## src/rtl/pixel_load_if.sv

```systemverilog
// Bundle of command, RAM-read and pixel-delivery signals for pixel_load_sequencer.
//
// Handshake: a pixel transfers on a rising clk edge where pix_valid && pix_ready.
// Once pix_valid is high it stays high, and pix_data stays stable, until that
// transfer happens. pix_ready may change freely. The RAM side has no handshake.
// mem_rd_en is a one-cycle strobe, and mem_rdata returns the addressed byte on
// the following cycle.
interface pixel_load_if #(
  parameter int ADDR_W = 16,
  parameter int CNT_W  = 16
);
  logic              start;
  logic [ADDR_W-1:0] base_addr;
  logic [CNT_W-1:0]  count;
  logic              busy;
  logic              done;
  logic              mem_rd_en;
  logic [ADDR_W-1:0] mem_addr;
  logic [7:0]        mem_rdata;
  logic              pix_valid;
  logic [15:0]       pix_data;
  logic              pix_ready;

  // Environment side: issues commands, models the RAM and consumes pixels.
  modport master (
    output start, base_addr, count, mem_rdata, pix_ready,
    input  busy, done, mem_rd_en, mem_addr, pix_valid, pix_data
  );

  // Sequencer side.
  modport slave (
    input  start, base_addr, count, mem_rdata, pix_ready,
    output busy, done, mem_rd_en, mem_addr, pix_valid, pix_data
  );
endinterface

```

## src/rtl/pixel_load_sequencer.sv

```systemverilog
// Burst pixel loader. It reads count bytes from the image RAM starting at
// base_addr and zero-extends each one to 16 bits. Each pixel is delivered through
// a 2-entry buffer, so the RAM read latency and consumer stalls never drop or
// repeat a pixel.
module pixel_load_sequencer #(
  parameter int ADDR_W = 16,
  parameter int CNT_W  = 16
) (
  input  logic         clk,
  input  logic         reset,
  pixel_load_if.slave  bus,
  output logic [1:0]   dbg_state
);

  typedef enum logic [1:0] {
    S_IDLE = 2'd0,
    S_RUN  = 2'd1,
    S_DONE = 2'd2
  } state_t;

  state_t            state, state_nxt;
  logic [ADDR_W-1:0] addr_q;
  logic [CNT_W-1:0]  cnt_q;
  logic [CNT_W-1:0]  issued_q;
  logic [CNT_W-1:0]  delivered_q;
  logic              inflight_q;
  logic [1:0]        occ_q;
  logic [15:0]       ent0_q;
  logic [15:0]       ent1_q;

  logic              accept;
  logic              pop;
  logic              push;
  logic              issue;
  logic              last_pop;
  logic [2:0]        fill;
  logic [15:0]       din;

  // Datapath control terms shared by the FSM and the buffer.
  always_comb begin
    accept   = bus.start && (state != S_RUN);
    pop      = (occ_q != 2'd0) && bus.pix_ready;
    push     = inflight_q;
    // Buffer slots committed after this cycle. Pop implies occ >= 1, so the subtraction cannot wrap.
    fill     = {1'b0, occ_q} + {2'b00, inflight_q} - {2'b00, pop};
    issue    = (state == S_RUN) && (issued_q < cnt_q) && (fill < 3'd2);
    last_pop = (state == S_RUN) && pop && (delivered_q == cnt_q - CNT_W'(1));
    din      = {8'h00, bus.mem_rdata};
  end

  // FSM state register.
  always_ff @(posedge clk) begin
    if (reset) state <= S_IDLE;
    else       state <= state_nxt;
  end

  // FSM next-state logic. DONE accepts a new start just like IDLE.
  always_comb begin
    state_nxt = state;
    case (state)
      S_IDLE, S_DONE: begin
        if (bus.start)             state_nxt = (bus.count == '0) ? S_DONE : S_RUN;
        else if (state == S_DONE)  state_nxt = S_IDLE;
      end
      S_RUN: begin
        if (last_pop) state_nxt = S_DONE;
      end
      default: state_nxt = S_IDLE;
    endcase
  end

  // FSM and datapath outputs.
  always_comb begin
    bus.busy      = (state == S_RUN);
    bus.done      = (state == S_DONE);
    bus.mem_rd_en = issue;
    bus.mem_addr  = addr_q;
    bus.pix_valid = (occ_q != 2'd0);
    bus.pix_data  = ent0_q;
    dbg_state     = state;
  end

  // Burst counters, read address and the in-flight flag for the pending RAM read.
  always_ff @(posedge clk) begin
    if (reset) begin
      addr_q      <= '0;
      cnt_q       <= '0;
      issued_q    <= '0;
      delivered_q <= '0;
      inflight_q  <= 1'b0;
    end else begin
      inflight_q <= issue;
      if (accept) begin
        addr_q      <= bus.base_addr;
        cnt_q       <= bus.count;
        issued_q    <= '0;
        delivered_q <= '0;
      end else begin
        if (issue) begin
          addr_q   <= addr_q + ADDR_W'(1);
          issued_q <= issued_q + CNT_W'(1);
        end
        if (pop) delivered_q <= delivered_q + CNT_W'(1);
      end
    end
  end

  // Two-entry output buffer. ent0 is always the head entry presented on pix_data.
  always_ff @(posedge clk) begin
    if (reset) begin
      occ_q  <= 2'd0;
      ent0_q <= '0;
      ent1_q <= '0;
    end else begin
      case ({push, pop})
        2'b10: begin
          if (occ_q == 2'd0) ent0_q <= din;
          else               ent1_q <= din;
          occ_q <= occ_q + 2'd1;
        end
        2'b01: begin
          ent0_q <= ent1_q;
          occ_q  <= occ_q - 2'd1;
        end
        2'b11: begin
          if (occ_q == 2'd1) begin
            ent0_q <= din;
          end else begin
            ent0_q <= ent1_q;
            ent1_q <= din;
          end
        end
        default: ;
      endcase
    end
  end

endmodule

```

## src/flat_wrapper.sv

```systemverilog
// flat-port wrapper written by rule: the top's interface ports become plain ports
module pixel_load_sequencer_flat 
#(
  parameter int ADDR_W = 16,
  parameter int CNT_W  = 16
)
  (clk, reset, dbg_state, bus_start, bus_base_addr, bus_count, bus_mem_rdata, bus_pix_ready, bus_busy, bus_done, bus_mem_rd_en, bus_mem_addr, bus_pix_valid, bus_pix_data);
  pixel_load_if #(.ADDR_W(ADDR_W), .CNT_W(CNT_W)) bus_i ();
  input  logic clk;
  input  logic reset;
  output logic [1:0] dbg_state;
  input wire logic [$bits(bus_i.start)-1:0] bus_start;
  input wire logic [$bits(bus_i.base_addr)-1:0] bus_base_addr;
  input wire logic [$bits(bus_i.count)-1:0] bus_count;
  input wire logic [$bits(bus_i.mem_rdata)-1:0] bus_mem_rdata;
  input wire logic [$bits(bus_i.pix_ready)-1:0] bus_pix_ready;
  output wire logic [$bits(bus_i.busy)-1:0] bus_busy;
  output wire logic [$bits(bus_i.done)-1:0] bus_done;
  output wire logic [$bits(bus_i.mem_rd_en)-1:0] bus_mem_rd_en;
  output wire logic [$bits(bus_i.mem_addr)-1:0] bus_mem_addr;
  output wire logic [$bits(bus_i.pix_valid)-1:0] bus_pix_valid;
  output wire logic [$bits(bus_i.pix_data)-1:0] bus_pix_data;
  assign bus_i.start = bus_start;
  assign bus_i.base_addr = bus_base_addr;
  assign bus_i.count = bus_count;
  assign bus_i.mem_rdata = bus_mem_rdata;
  assign bus_i.pix_ready = bus_pix_ready;
  assign bus_busy = bus_i.busy;
  assign bus_done = bus_i.done;
  assign bus_mem_rd_en = bus_i.mem_rd_en;
  assign bus_mem_addr = bus_i.mem_addr;
  assign bus_pix_valid = bus_i.pix_valid;
  assign bus_pix_data = bus_i.pix_data;
  pixel_load_sequencer #(.ADDR_W(ADDR_W), .CNT_W(CNT_W)) u_core (.clk(clk), .reset(reset), .bus(bus_i), .dbg_state(dbg_state));
endmodule
```

## config.mk

```make
export PLATFORM = asap7
export DESIGN_NAME = pixel_load_sequencer_flat
export DESIGN_NICKNAME = d
export VERILOG_FILES = /design/src/rtl/pixel_load_if.sv /design/src/rtl/pixel_load_sequencer.sv /design/src/flat_wrapper.sv
export SDC_FILE = /design/constraint.sdc
export NUM_CORES = 1
export LEC_CHECK = 0
export ABC_AREA = 1
export BUFFER_PORTS_ARGS = -buffer_cell BUFx2_ASAP7_75t_R
export CORE_MARGIN = 1.5
export CORE_UTILIZATION = 54
export CORNER = WC
export CTS_CLUSTER_DIAMETER = 20
export DETAILED_ROUTE_END_ITERATION = 7
export PLACE_DENSITY = 0.85
export SLEW_MARGIN = 15
export SYNTH_ARGS = -nofsm -noshare
export SYNTH_HDL_FRONTEND = slang
export SYNTH_SLANG_ARGS = --single-unit
```

## constraint.sdc

```tcl
# times in ps, capacitances in fF
create_clock -name clk -period 512 [get_ports clk]
set_input_delay 0 -clock clk [delete_from_list [all_inputs] [get_ports clk]]
set_output_delay 0 -clock clk [all_outputs]
set_load 5 [all_outputs]
```

==> impl_results.md, run 1 <==
- Status: finished, violations left
- Failing checks: negative setup slack
- Setup ws final: -4.449 ps
- Total grt overflow: 0
- Synth-to-layout area growth: 23.34%
- PwrDens: roughly 4300 mW/mm²
- Number of global-route vias before repair: 6534
- Yosys top cell area share: 0.2799
- Commonest non-fill, non-tap cell in the layout: BUFx2
- Largest net degree at the start of global routing: 35
- Syn_area_per_cell: between 0.1 and 0.15 µm²
- I/O pin cnt: 82
- Simple-Gate Fraction of Synth Area: 0.3199
- Sequential area share after synthesis: 0.2799
- Via density: 6.455
- Final hold vios: 0
- CP required: 590 ps
- DP Area: a little under 100 µm²
- Global placer's final weighted congestion: 0.5491
- Max-slew violation count: 0
- Final instance area: about 110 µm²
- Root Driver: BUFx4
- Post-synthesis xor/xnor area fraction: 0.05252
- Max VDD drop: approximately 1.4 mV
- Mapped Area: between 80 and 90 µm²
- Placed Cells incl. Taps: between 900 and 1000
- Pleak: 1360 nW
- Tcrit/Tclk final: 1.009
- RSZ-0062 raised after global routing: true
- Non-Filler Instances: roughly 1100
- Arrival time worst endpoint: 595 ps
- Antenna viol nets, final: 0
- Largest family of logic cells by synthesized area: simple AND/OR/NAND/NOR gates
- Setup TNS: -5.142 ps
- CP endpoint kind: flip-flop
- Core Box Area: 158.3 µm²
- Layout cell share with drive strength beyond 1: 0.4343
- DPL Wire Length: 1277 µm
- Drt total wl: 1794 µm
- Routed vias: 6926
- Die area: 249.8 µm²
- Final setup vio count: 2
- Die width: 15.81 µm
- ANT cells: 0
- Synth Instances: 755
- Row Count: 46
- Critical path class: reg2reg
- Compound-Gate Fraction of Synth Area: 0.2446
- Fillcell total: 730
- Synthesized flop and latch total: 85
- Clock sink count: 85
- Cts bufs inserted: 9
- Synth unique cells: 38
- Yosys warns: 1
- Worst hold path class: in2reg
- Clock Path Buffers: 2
- Top delay family on crit path: buffers and inverters
- Largest cells by area after synthesis: DFFHQNx1 28%, NOR2x1 9.1%, AOI21x1 7.5%
- Buf+Inv Stages, Crit Path: 4
- CTS tree: built
- Rel. slew slack: 0.3593
- Fmax: between 1500 and 2000 MHz
- DRT Pass-1 Iters: 2
- Crit-path max FO: 24
- DRC violations left: 0
- Clock Latency Late Sink: 97 ps
- Final #Nets: 1020
- WL per Instance: 1.672 µm
- CTS HTree Levels: 3
- Worst slew pin tran: roughly 210 ps
- Clock Skews: 6.415 ps
- Global-route wire length before repair: around 3000 µm
- Area leader, netlist: DFFHQNx1
- DP Worst Slack: 8.798 ps
- Iter 0 DRT Violations: 180
- Initial Utilization: 0.5595
- Crit path cell chain: BUFx3 -> NOR2x1 -> OR3x1 -> BUFx3 -> NOR3x1 -> OAI21x1 -> AOI21x1 -> BUFx2 -> OAI21x1 -> BUFx6f -> AOI21x1 -> OA21x2
- Die height: 15.81 µm
- Crit start category: flip-flop
- Register clock-pin slew on the reported worst setup and hold paths: 42 ps
- Crit path max-delay cell type: DFFHQNx1
- Max-cap violations: 0
- GRT Total Usage: 0.08885
- Adder-cell share of the synthesized area: 0.005927
- Crit path largest cell delay: between 90 and 100 ps
- Min Tclk post-route: 516.4 ps
- # port buffers: 73
- Commonest cells after routing, fill and taps aside: 230 x BUFx2, 92 x INVx1, 90 x NOR2x1
-- worst reg2reg max path, delay by kind of cell, from the launching register on --
kind | cells | stage delay, ps
flops | 1 | 93
simple gates | 3 | 92
buf+inv | 4 | 163
compound gates | 5 | 149
-- metal layers --
layer  part of all wire  routed length, µm  vias up  track usage
M1                    -                  -     2854            -
M2                 0.37                664     3665       0.1913
M3                 0.51                907      346       0.1834
M4                0.091                163       61      0.03325
M5                0.032                 58        0      0.02246
M6                    0                  0        0            0
M7                    0                  0        -            0
-- where the power goes --
group / switching (W) / internal, W
Combinational: 0.000101 / 0.0000811
Clock: 0.0000561 / 0.0000533
Sequential: 0.00000880 / 0.000171
-- Yosys cell counts --
| cell type | number |
|---|---|
| OR3x2 | 1 |
| MAJx2 | 4 |
| TIELOx1 | 1 |
| OA21x2 | 51 |
| AO22x1 | 1 |
| NOR3x2 | 1 |
| XNOR2x2 | 5 |
| NAND3x2 | 2 |
| AOI22x1 | 1 |
| AND2x2 | 30 |
| AND4x1 | 3 |
| AO21x1 | 51 |
| AND3x4 | 1 |
| INVx1 | 96 |
| INVx2 | 10 |
| AOI211x1 | 3 |
| BUFx6f | 4 |
| AND3x2 | 1 |
| NOR3x1 | 11 |
| OR4x1 | 4 |
| DFFHQNx1 | 85 |
| AOI21x1 | 57 |
| AND3x1 | 28 |
| INVx3 | 1 |
| NAND3x1 | 15 |
| OR3x1 | 11 |
| OR5x1 | 2 |
| OA211x2 | 3 |
| OR2x2 | 4 |
| NOR2x2 | 7 |
| NOR2x1 | 92 |
| BUFx3 | 4 |
| NAND2x2 | 6 |
| NAND2x1 | 64 |
| BUFx4f | 5 |
| XOR2x2 | 24 |
| OAI21x1 | 36 |
| BUFx2 | 30 |
-- state kept, by name, summed over array words and instances (netlist names) --
register and flops:
u_core.issued_q 16, u_core.occ_q 2, u_core.bus.mem_addr 16, u_core.inflight_q 1, u_core.cnt_q 16, u_core.bus.pix_data 8
u_core.delivered_q 16, u_core.ent1_q 8, u_core.dbg_state 2
-- cell families (layout without fill, tap and decap cells) --
logic type,after synthesis,in the layout
and+or+nand+nor,283,283
AOI/OAI and AO/OA,203,203
buffers and inverters,150,369
DFF,85,85
xor gates and xnor gates,29,29
adders and majority gates,4,4
other,1,8
-- stage by stage --
step | util | hold slack [ps] | total power (W)
detailed placement | 0.6113 | 43.93 | 0.0003492
global placement | 0.6113 | 43.02 | 0.0003478
CTS | 0.6758 | 0.3516 | 0.0004669
global route | 0.6901 | 0.4768 | 0.0004865
finish | 0.6901 | 4.888 | 0.0004724
floorplan | - | 10.21 | 0.0003222
-- cell type report --
| class | instances | area (µm²) | share of cell area |
|---|---|---|---|
| sequential | 85 | 24.82 | 0.2272 |
| timing repair buffer | 246 | 18.85 | 0.1726 |
| tap | 92 | 2.683 | 0.02456 |
| clock inverter | 3 | 0.2770 | 0.002536 |
| multi-input combinational | 519 | 55.55 | 0.5085 |
| tie | 8 | 0.3499 | 0.003203 |
| clock buffer | 13 | 1.750 | 0.01602 |
| inverter | 107 | 4.957 | 0.04538 |
-- path summary, 6_finish.rpt --
check / slack, ps / cells after the start / end / startpoint
max: -4 / 12 / u_core.bus.mem_addr[7] / u_core.cnt_q[10]
min: 5 / 6 / u_core.bus.mem_addr[9] / bus_base_addr[9]
max reg2reg: -4 / 12 / u_core.bus.mem_addr[7] / u_core.cnt_q[10]
min reg2reg: 82 / 1 / u_core.issued_q[15] / u_core.issued_q[15]
-- what timing repair did --
| action | CTS | global route |
|---|---|---|
| hold buffers | 98 | 2 |
| setup endpoints to repair | 1 | 27 |
| endpoints found under the hold margin | 51 | 2 |
| setup buffers | 10 | 17 |
| gates resized for setup | 7 | 22 |
| pin swaps | 4 | 13 |
Power figures use the tool's default switching activity.
==> run 2: changes to the inputs <==
CORE_UTILIZATION = 55   (was 54)
CTS_BUF_LIST = BUFx8_ASAP7_75t_R   (was not set)
PLACE_DENSITY = 0.86   (was 0.85)
==> impl_results.md, run 2 (synthesized netlist as in run 1, its figures left out) <==
- Global-route wire length before repair: 2845 µm (-2.7%)
- Crit start category: flip-flop
- Multi-input gate area: 55.35 µm² (-0.37%)
- ANT cells: 0 (unchanged)
- Clock Skews: 4.968 ps (-1.447 ps)
- Core Box Area: 156.9 µm² (-0.85%)
- Max-cap violations: 0 (unchanged)
- Reg2Reg Setup Slack: 7 ps (+11 ps)
- RSZ-0062 raised after global routing: true
- Arrival time worst endpoint: 564 ps (-30 ps)
- Commonest cells after routing, fill and taps aside: 187 x BUFx2, 94 x INVx1, 91 x NOR2x1
- Synth-to-layout area growth: 20.02%
- CTS tree: built
- Die area: 246.1 µm² (-1.5%)
- Worst hold path class: in2reg
- Global placer's final weighted congestion: 0.5618 (+2.3%)
- Total grt overflow: 0 (unchanged)
- Crit path largest cell delay: 126 ps (+33 ps)
- Cell mode on critical path: OAI21x1
- Final instance area: 106.3 µm² (-2.7%)
- Root Driver: BUFx8
- Rel. slew slack: 0.4519 (+0.09255)
- Via density: 6.554 (+1.5%)
- Die width: 15.69 µm (-0.74%)
- DP Area: 97.07 µm² (+0.33%)
- Register clock-pin slew on the reported worst setup and hold paths: 27 ps (-14 ps)
- Setup ws final: 6.906 ps (+11.35 ps)
- Fillcell total: 772 (+5.8%)
- Crit path max-delay cell type: DFFHQNx2
- WL per Instance: 1.742 µm (+4.2%)
- Critical path class: reg2reg
- Layout cell share with drive strength beyond 1: 0.4030 (-0.03128)
- Clock Latency Late Sink: 79 ps (-18 ps)
- Final Power: 0.0004737 W (+0.27%)
- DP Worst Slack: 3.194 ps (-5.604 ps)
- Clock Path Buffers: 2 (unchanged)
- DPL Wire Length: 1321 µm (+3.4%)
- Final setup vio count: 0 (-2)
- Min Tclk post-route: 505.1 ps (-11.35 ps)
- Number of global-route vias before repair: 6321 (-3.3%)
- Drt total wl: 1803 µm (+0.50%)
- Antenna viol nets, final: 0 (unchanged)
- Row Count: 46 (unchanged)
- Die height: 15.69 µm (-0.74%)
- Fmax: 1980 MHz (+2.2%)
- Crit-path max FO: 6 (-75%)
- Crit path cell chain: BUFx3 -> NAND2x1 -> MAJx2 -> OAI21x1 -> AND3x1 -> OAI21x1 -> AOI21x1 -> OAI21x1 -> BUFx10 -> BUFx3 -> OAI21x1 -> AOI21x1
- PwrDens: 4457 mW/mm² (+3.0%)
- Worst slew pin tran: 175.4 ps (-29.62 ps)
- Max-slew violation count: 0 (unchanged)
- Routed vias: 6783 (-2.1%)
- Final hold vios: 0 (unchanged)
- Max VDD drop: 1.752 mV (+28%)
- Tcrit/Tclk final: 0.9865 (-0.02218)
- DRT Pass-1 Iters: 4 (+2)
- GRT Total Usage: 0.08799 (-0.0008684)
- Largest net degree at the start of global routing: 29 (-17%)
- Clock sink count: 85 (unchanged)
- Pleak: 1303 nW (-4.2%)
- Status: completed
- I/O pin cnt: 82 (unchanged)
- Final #Nets: 982 (-3.7%)
- Register area: 24.80 µm² (about the same)
- # port buffers: 73 (unchanged)
- Initial Utilization: 0.5643 (+0.004781)
- Commonest non-fill, non-tap cell in the layout: BUFx2
- Cts bufs inserted: 9 (unchanged)
- CP endpoint kind: flip-flop
- CTS HTree Levels: 3 (unchanged)
- DRC violations left: 0 (unchanged)
- Iter 0 DRT Violations: 110 (-39%)
- CP required: 571 ps (-19 ps)
-- run 2: critical path: cells and delay by family, from the launching register on --
kind                       cells  cell delay (ps)
AOI/OAI and AO/OA              6              148
adders and majority gates      1               39
buffers and inverters          3              124
DFF                            1              126
and+or+nand+nor                2               46
-- run 2: layout make-up --
cell class | instances | share of cell area
multi-input cells | 519 | 0.5207
flip-flops and latches | 85 | 0.2333
repair buffers | 208 | 0.1505
inverters | 107 | 0.04636
well taps | 92 | 0.02524
clock buffers | 9 | 0.01481
clock inverters | 7 | 0.005761
tie cells | 8 | 0.003292
-- run 2: final timing paths --
check / start / to / depth (start not counted)
worst max-delay path: u_core.cnt_q[2] / u_core.bus.mem_addr[10] / 12
worst min-delay path: bus_mem_rdata[7] / u_core.bus.pix_data[7] / 5
worst max register to register: u_core.cnt_q[2] / u_core.bus.mem_addr[10] / 12
worst min register to register: u_core.issued_q[15] / u_core.issued_q[15] / 1
-- run 2: metrics by stage --
stage	std cells	hold WS, ps	utilization	setup TNS [ps]
after CTS	1014	0.1568	0.6639	0
after detailed placement	931	44.10	0.6185	0
after global routing	1035	0.9622	0.6773	-20.07
after floorplan	762	10.21	-	0
after global placement	931	43.73	0.6185	0
final	1035	1.646	0.6773	0
-- run 2: timing repair --
item | in CTS | in global routing
setup buffers | 3 | 20
pin swaps | 0 | 11
cloned | 0 | 3
hold endpoints to repair | 50 | 3
setup endpoints to repair | 2 | 16
hold buffers | 64 | 2
resized for setup | 2 | 17
-- run 2: per-layer routing --
layer,GRT usage,vias to the layer above,wire length [µm],part of all wire
M7,0,-,0,0
M2,0.1892,3587,654,0.36
M4,0.02539,62,182,0.10
M6,0,0,0,0
M3,0.1831,356,905,0.50
M1,-,2778,-,-
M5,0.02728,0,60,0.033
-- run 2: power by group --
group | total [W] | internal (W) | switching (W)
registers | 0.000181 | 0.000172 | 0.00000871
logic | 0.000180 | 0.0000789 | 0.000100
clock network | 0.000113 | 0.0000524 | 0.0000603
total | 0.000474 | 0.000303 | 0.000169
==> run 3: changes to the inputs <==
CORE_ASPECT_RATIO = 0.75   (was not set)
==> impl_results.md, run 3 (synthesized netlist as in run 1, its figures left out) <==
- Die height: 13.99 µm (-11%)
- Setup ws final: 10.27 ps (+3.367 ps)
- Iter 0 DRT Violations: 109 (-0.91%)
- Largest net degree at the start of global routing: 35 (+21%)
- GRT Total Usage: 0.08434 (-0.003645)
- Min Tclk post-route: 501.7 ps (-3.367 ps)
- CTS HTree Levels: 3 (unchanged)
- Status: completed
- Crit start category: flip-flop
- Rel. slew slack: 0.3761 (-0.07574)
- Clock sink count: 85 (unchanged)
- ANT cells: 0 (unchanged)
- Worst hold path class: in2reg
- Global-route wire length before repair: 2752 µm (-3.3%)
- Fmax: 1993 MHz (+0.67%)
- Clock Skews: 5.033 ps (+0.06529 ps)
- Multi-input gate area: 55.40 µm² (+0.11%)
- DP Worst Slack: 8.512 ps (+5.319 ps)
- WL per Instance: 1.720 µm (-1.3%)
- Synth-to-layout area growth: 16.76%
- Antenna viol nets, final: 0 (unchanged)
- Buf+Inv Stages, Crit Path: 3 (unchanged)
- Max-slew violation count: 0 (unchanged)
- Grt peak-use layer: M2
- PwrDens: 4424 mW/mm² (-0.73%)
- CP required: 568 ps (-3 ps)
- CP endpoint kind: flip-flop
- M2 Resource Use GR: 0.1990 (+0.009775)
- Crit path max-delay cell type: DFFHQNx1
- Drt total wl: 1708 µm (-5.3%)
- Total grt overflow: 0 (unchanged)
- DPL Wire Length: 1286 µm (-2.7%)
- Worst hold start: bus_base_addr[5]
- # port buffers: 73 (unchanged)
- Worst Reg-to-Reg Cells: 11 (-1)
- Fillcell total: 763 (-1.2%)
- Die width: 17.65 µm (+13%)
- Register clock-pin slew on the reported worst setup and hold paths: 25 ps (-2 ps)
- Commonest cells after routing, fill and taps aside: 169 x BUFx2, 96 x INVx1, 90 x NOR2x1
- Die area: 246.9 µm² (+0.32%)
- Worst slew pin tran: 199.6 ps (+24.24 ps)
- Register area: 24.80 µm² (unchanged)
- Layout cell share with drive strength beyond 1: 0.3823 (-0.02071)
- Reg2Reg Setup Slack: 10 ps (+3 ps)
- Arrival time worst endpoint: 558 ps (-7 ps)
- Pleak: 1254 nW (-3.7%)
- Max-cap violations: 0 (unchanged)
- Commonest non-fill, non-tap cell in the layout: BUFx2
- Crit path largest cell delay: 91 ps (-35 ps)
- Initial Utilization: 0.5603 (-0.003956)
- Critical path class: reg2reg
- Root Driver: BUFx8
- Crit-path max FO: 24 (+18)
- Number of global-route vias before repair: 6089 (-3.7%)
- RR Endpoint: u_core.bus.mem_addr[9]
- Top delay family on crit path: simple AND/OR/NAND/NOR gates
- Routed vias: 6582 (-3.0%)
- Worst hold stages: 5 (unchanged)
- I/O pin cnt: 82 (unchanged)
- Via density: 6.628 (+1.1%)
- DRT Pass-1 Iters: 4 (unchanged)
- Core Box Area: 158.0 µm² (+0.71%)
- Row Count: 40 (-13%)
- FF-to-FF Start: u_core.cnt_q[10]
- Cts bufs inserted: 9 (unchanged)
- Tcrit/Tclk final: 0.9799 (-0.006577)
- Crit path cell chain: INVx1 -> NOR2x1 -> OR3x1 -> OR3x1 -> AND2x2 -> AOI21x1 -> BUFx2 -> OAI21x1 -> BUFx6f -> AO21x1 -> NOR2x1
- Final setup vio count: 0 (unchanged)
- Clock Path Buffers: 2 (unchanged)
- Final #Nets: 955 (-2.7%)
- M3 Use GR: 0.1650 (-0.01807)
- Hold Crit Endpoint: u_core.bus.mem_addr[5]
- Global placer's final weighted congestion: 0.5802 (+3.3%)
- Max VDD drop: 2.494 mV (+42%)
- Clock Latency Late Sink: 78 ps (about the same)
- Placed Cells incl. Taps: 917 (-1.5%)
- Non-Filler Instances: 993 (-4.1%)
- CTS tree: built
- DRC violations left: 0 (unchanged)
- Final hold vios: 0 (unchanged)
- M4 Usage GRT: 0.02138 (-0.004008)
- RSZ-0062 raised after global routing: true
-- run 3: power by group --
group	switching, W	internal (W)
combinational	0.0000979	0.0000737
sequential	0.00000876	0.000172
clock	0.0000506	0.0000532
-- run 3: how the worst max path moves through the flow --
stage	slack, ps	cells past startpoint	from	endpoint
after floorplan	18	12	u_core.cnt_q[3]	u_core.dbg_state[1]
after global placement	14	13	u_core.cnt_q[2]	u_core.dbg_state[0]
after detailed placement	9	13	u_core.cnt_q[4]	u_core.dbg_state[0]
after CTS	4	13	u_core.cnt_q[4]	u_core.dbg_state[0]
after global routing	-5	11	u_core.cnt_q[10]	u_core.bus.mem_addr[9]
final	10	11	u_core.cnt_q[10]	u_core.bus.mem_addr[9]
-- run 3: tightest hold or removal path, stage by stage --
cell and delay, ps:
BUFx2 24, NOR2x1 15, AO21x1 23, AOI21x1 14, OA21x2 25
-- run 3: cell type report --
type                    instances  share of cell area
flip-flops and latches         85              0.2398
well taps                      80             0.02256
repair buffers                181              0.1324
clock buffers                  10             0.01692
clock inverters                 3            0.001833
tie cells                       8            0.003384
inverters                     107             0.04724
multi-input cells             519              0.5358
-- run 3: repair_timing --
action / in CTS / in global routing
setup buffers: 3 / 7
resized for setup: 2 / 9
hold buffers: 51 / 2
endpoints found under the setup margin: 1 / 17
cloned: 0 / 0
pin swaps: 3 / 4
endpoints found under the hold margin: 45 / 2
-- run 3: per-stage QoR --
step                      area [µm²]  power [W]  setup TNS (ps)  utilization  hold slack, ps
final                          103.4  0.0004574               0       0.6542           1.020
after global routing           103.4  0.0004714          -19.65       0.6542          0.4326
after global placement         96.37  0.0003472               0       0.6098           40.15
after CTS                      102.3  0.0004549               0       0.6474          0.1325
after detailed placement       96.37  0.0003488               0       0.6098           41.54
after floorplan                88.87  0.0003222               0            -           10.21
-- run 3: per-layer routing --
metal | part of all wire | routed length (µm)
M3 | 0.48 | 812
M2 | 0.40 | 678
M5 | 0.043 | 73
M4 | 0.084 | 144
M6 | 0 | 0
M7 | 0 | 0
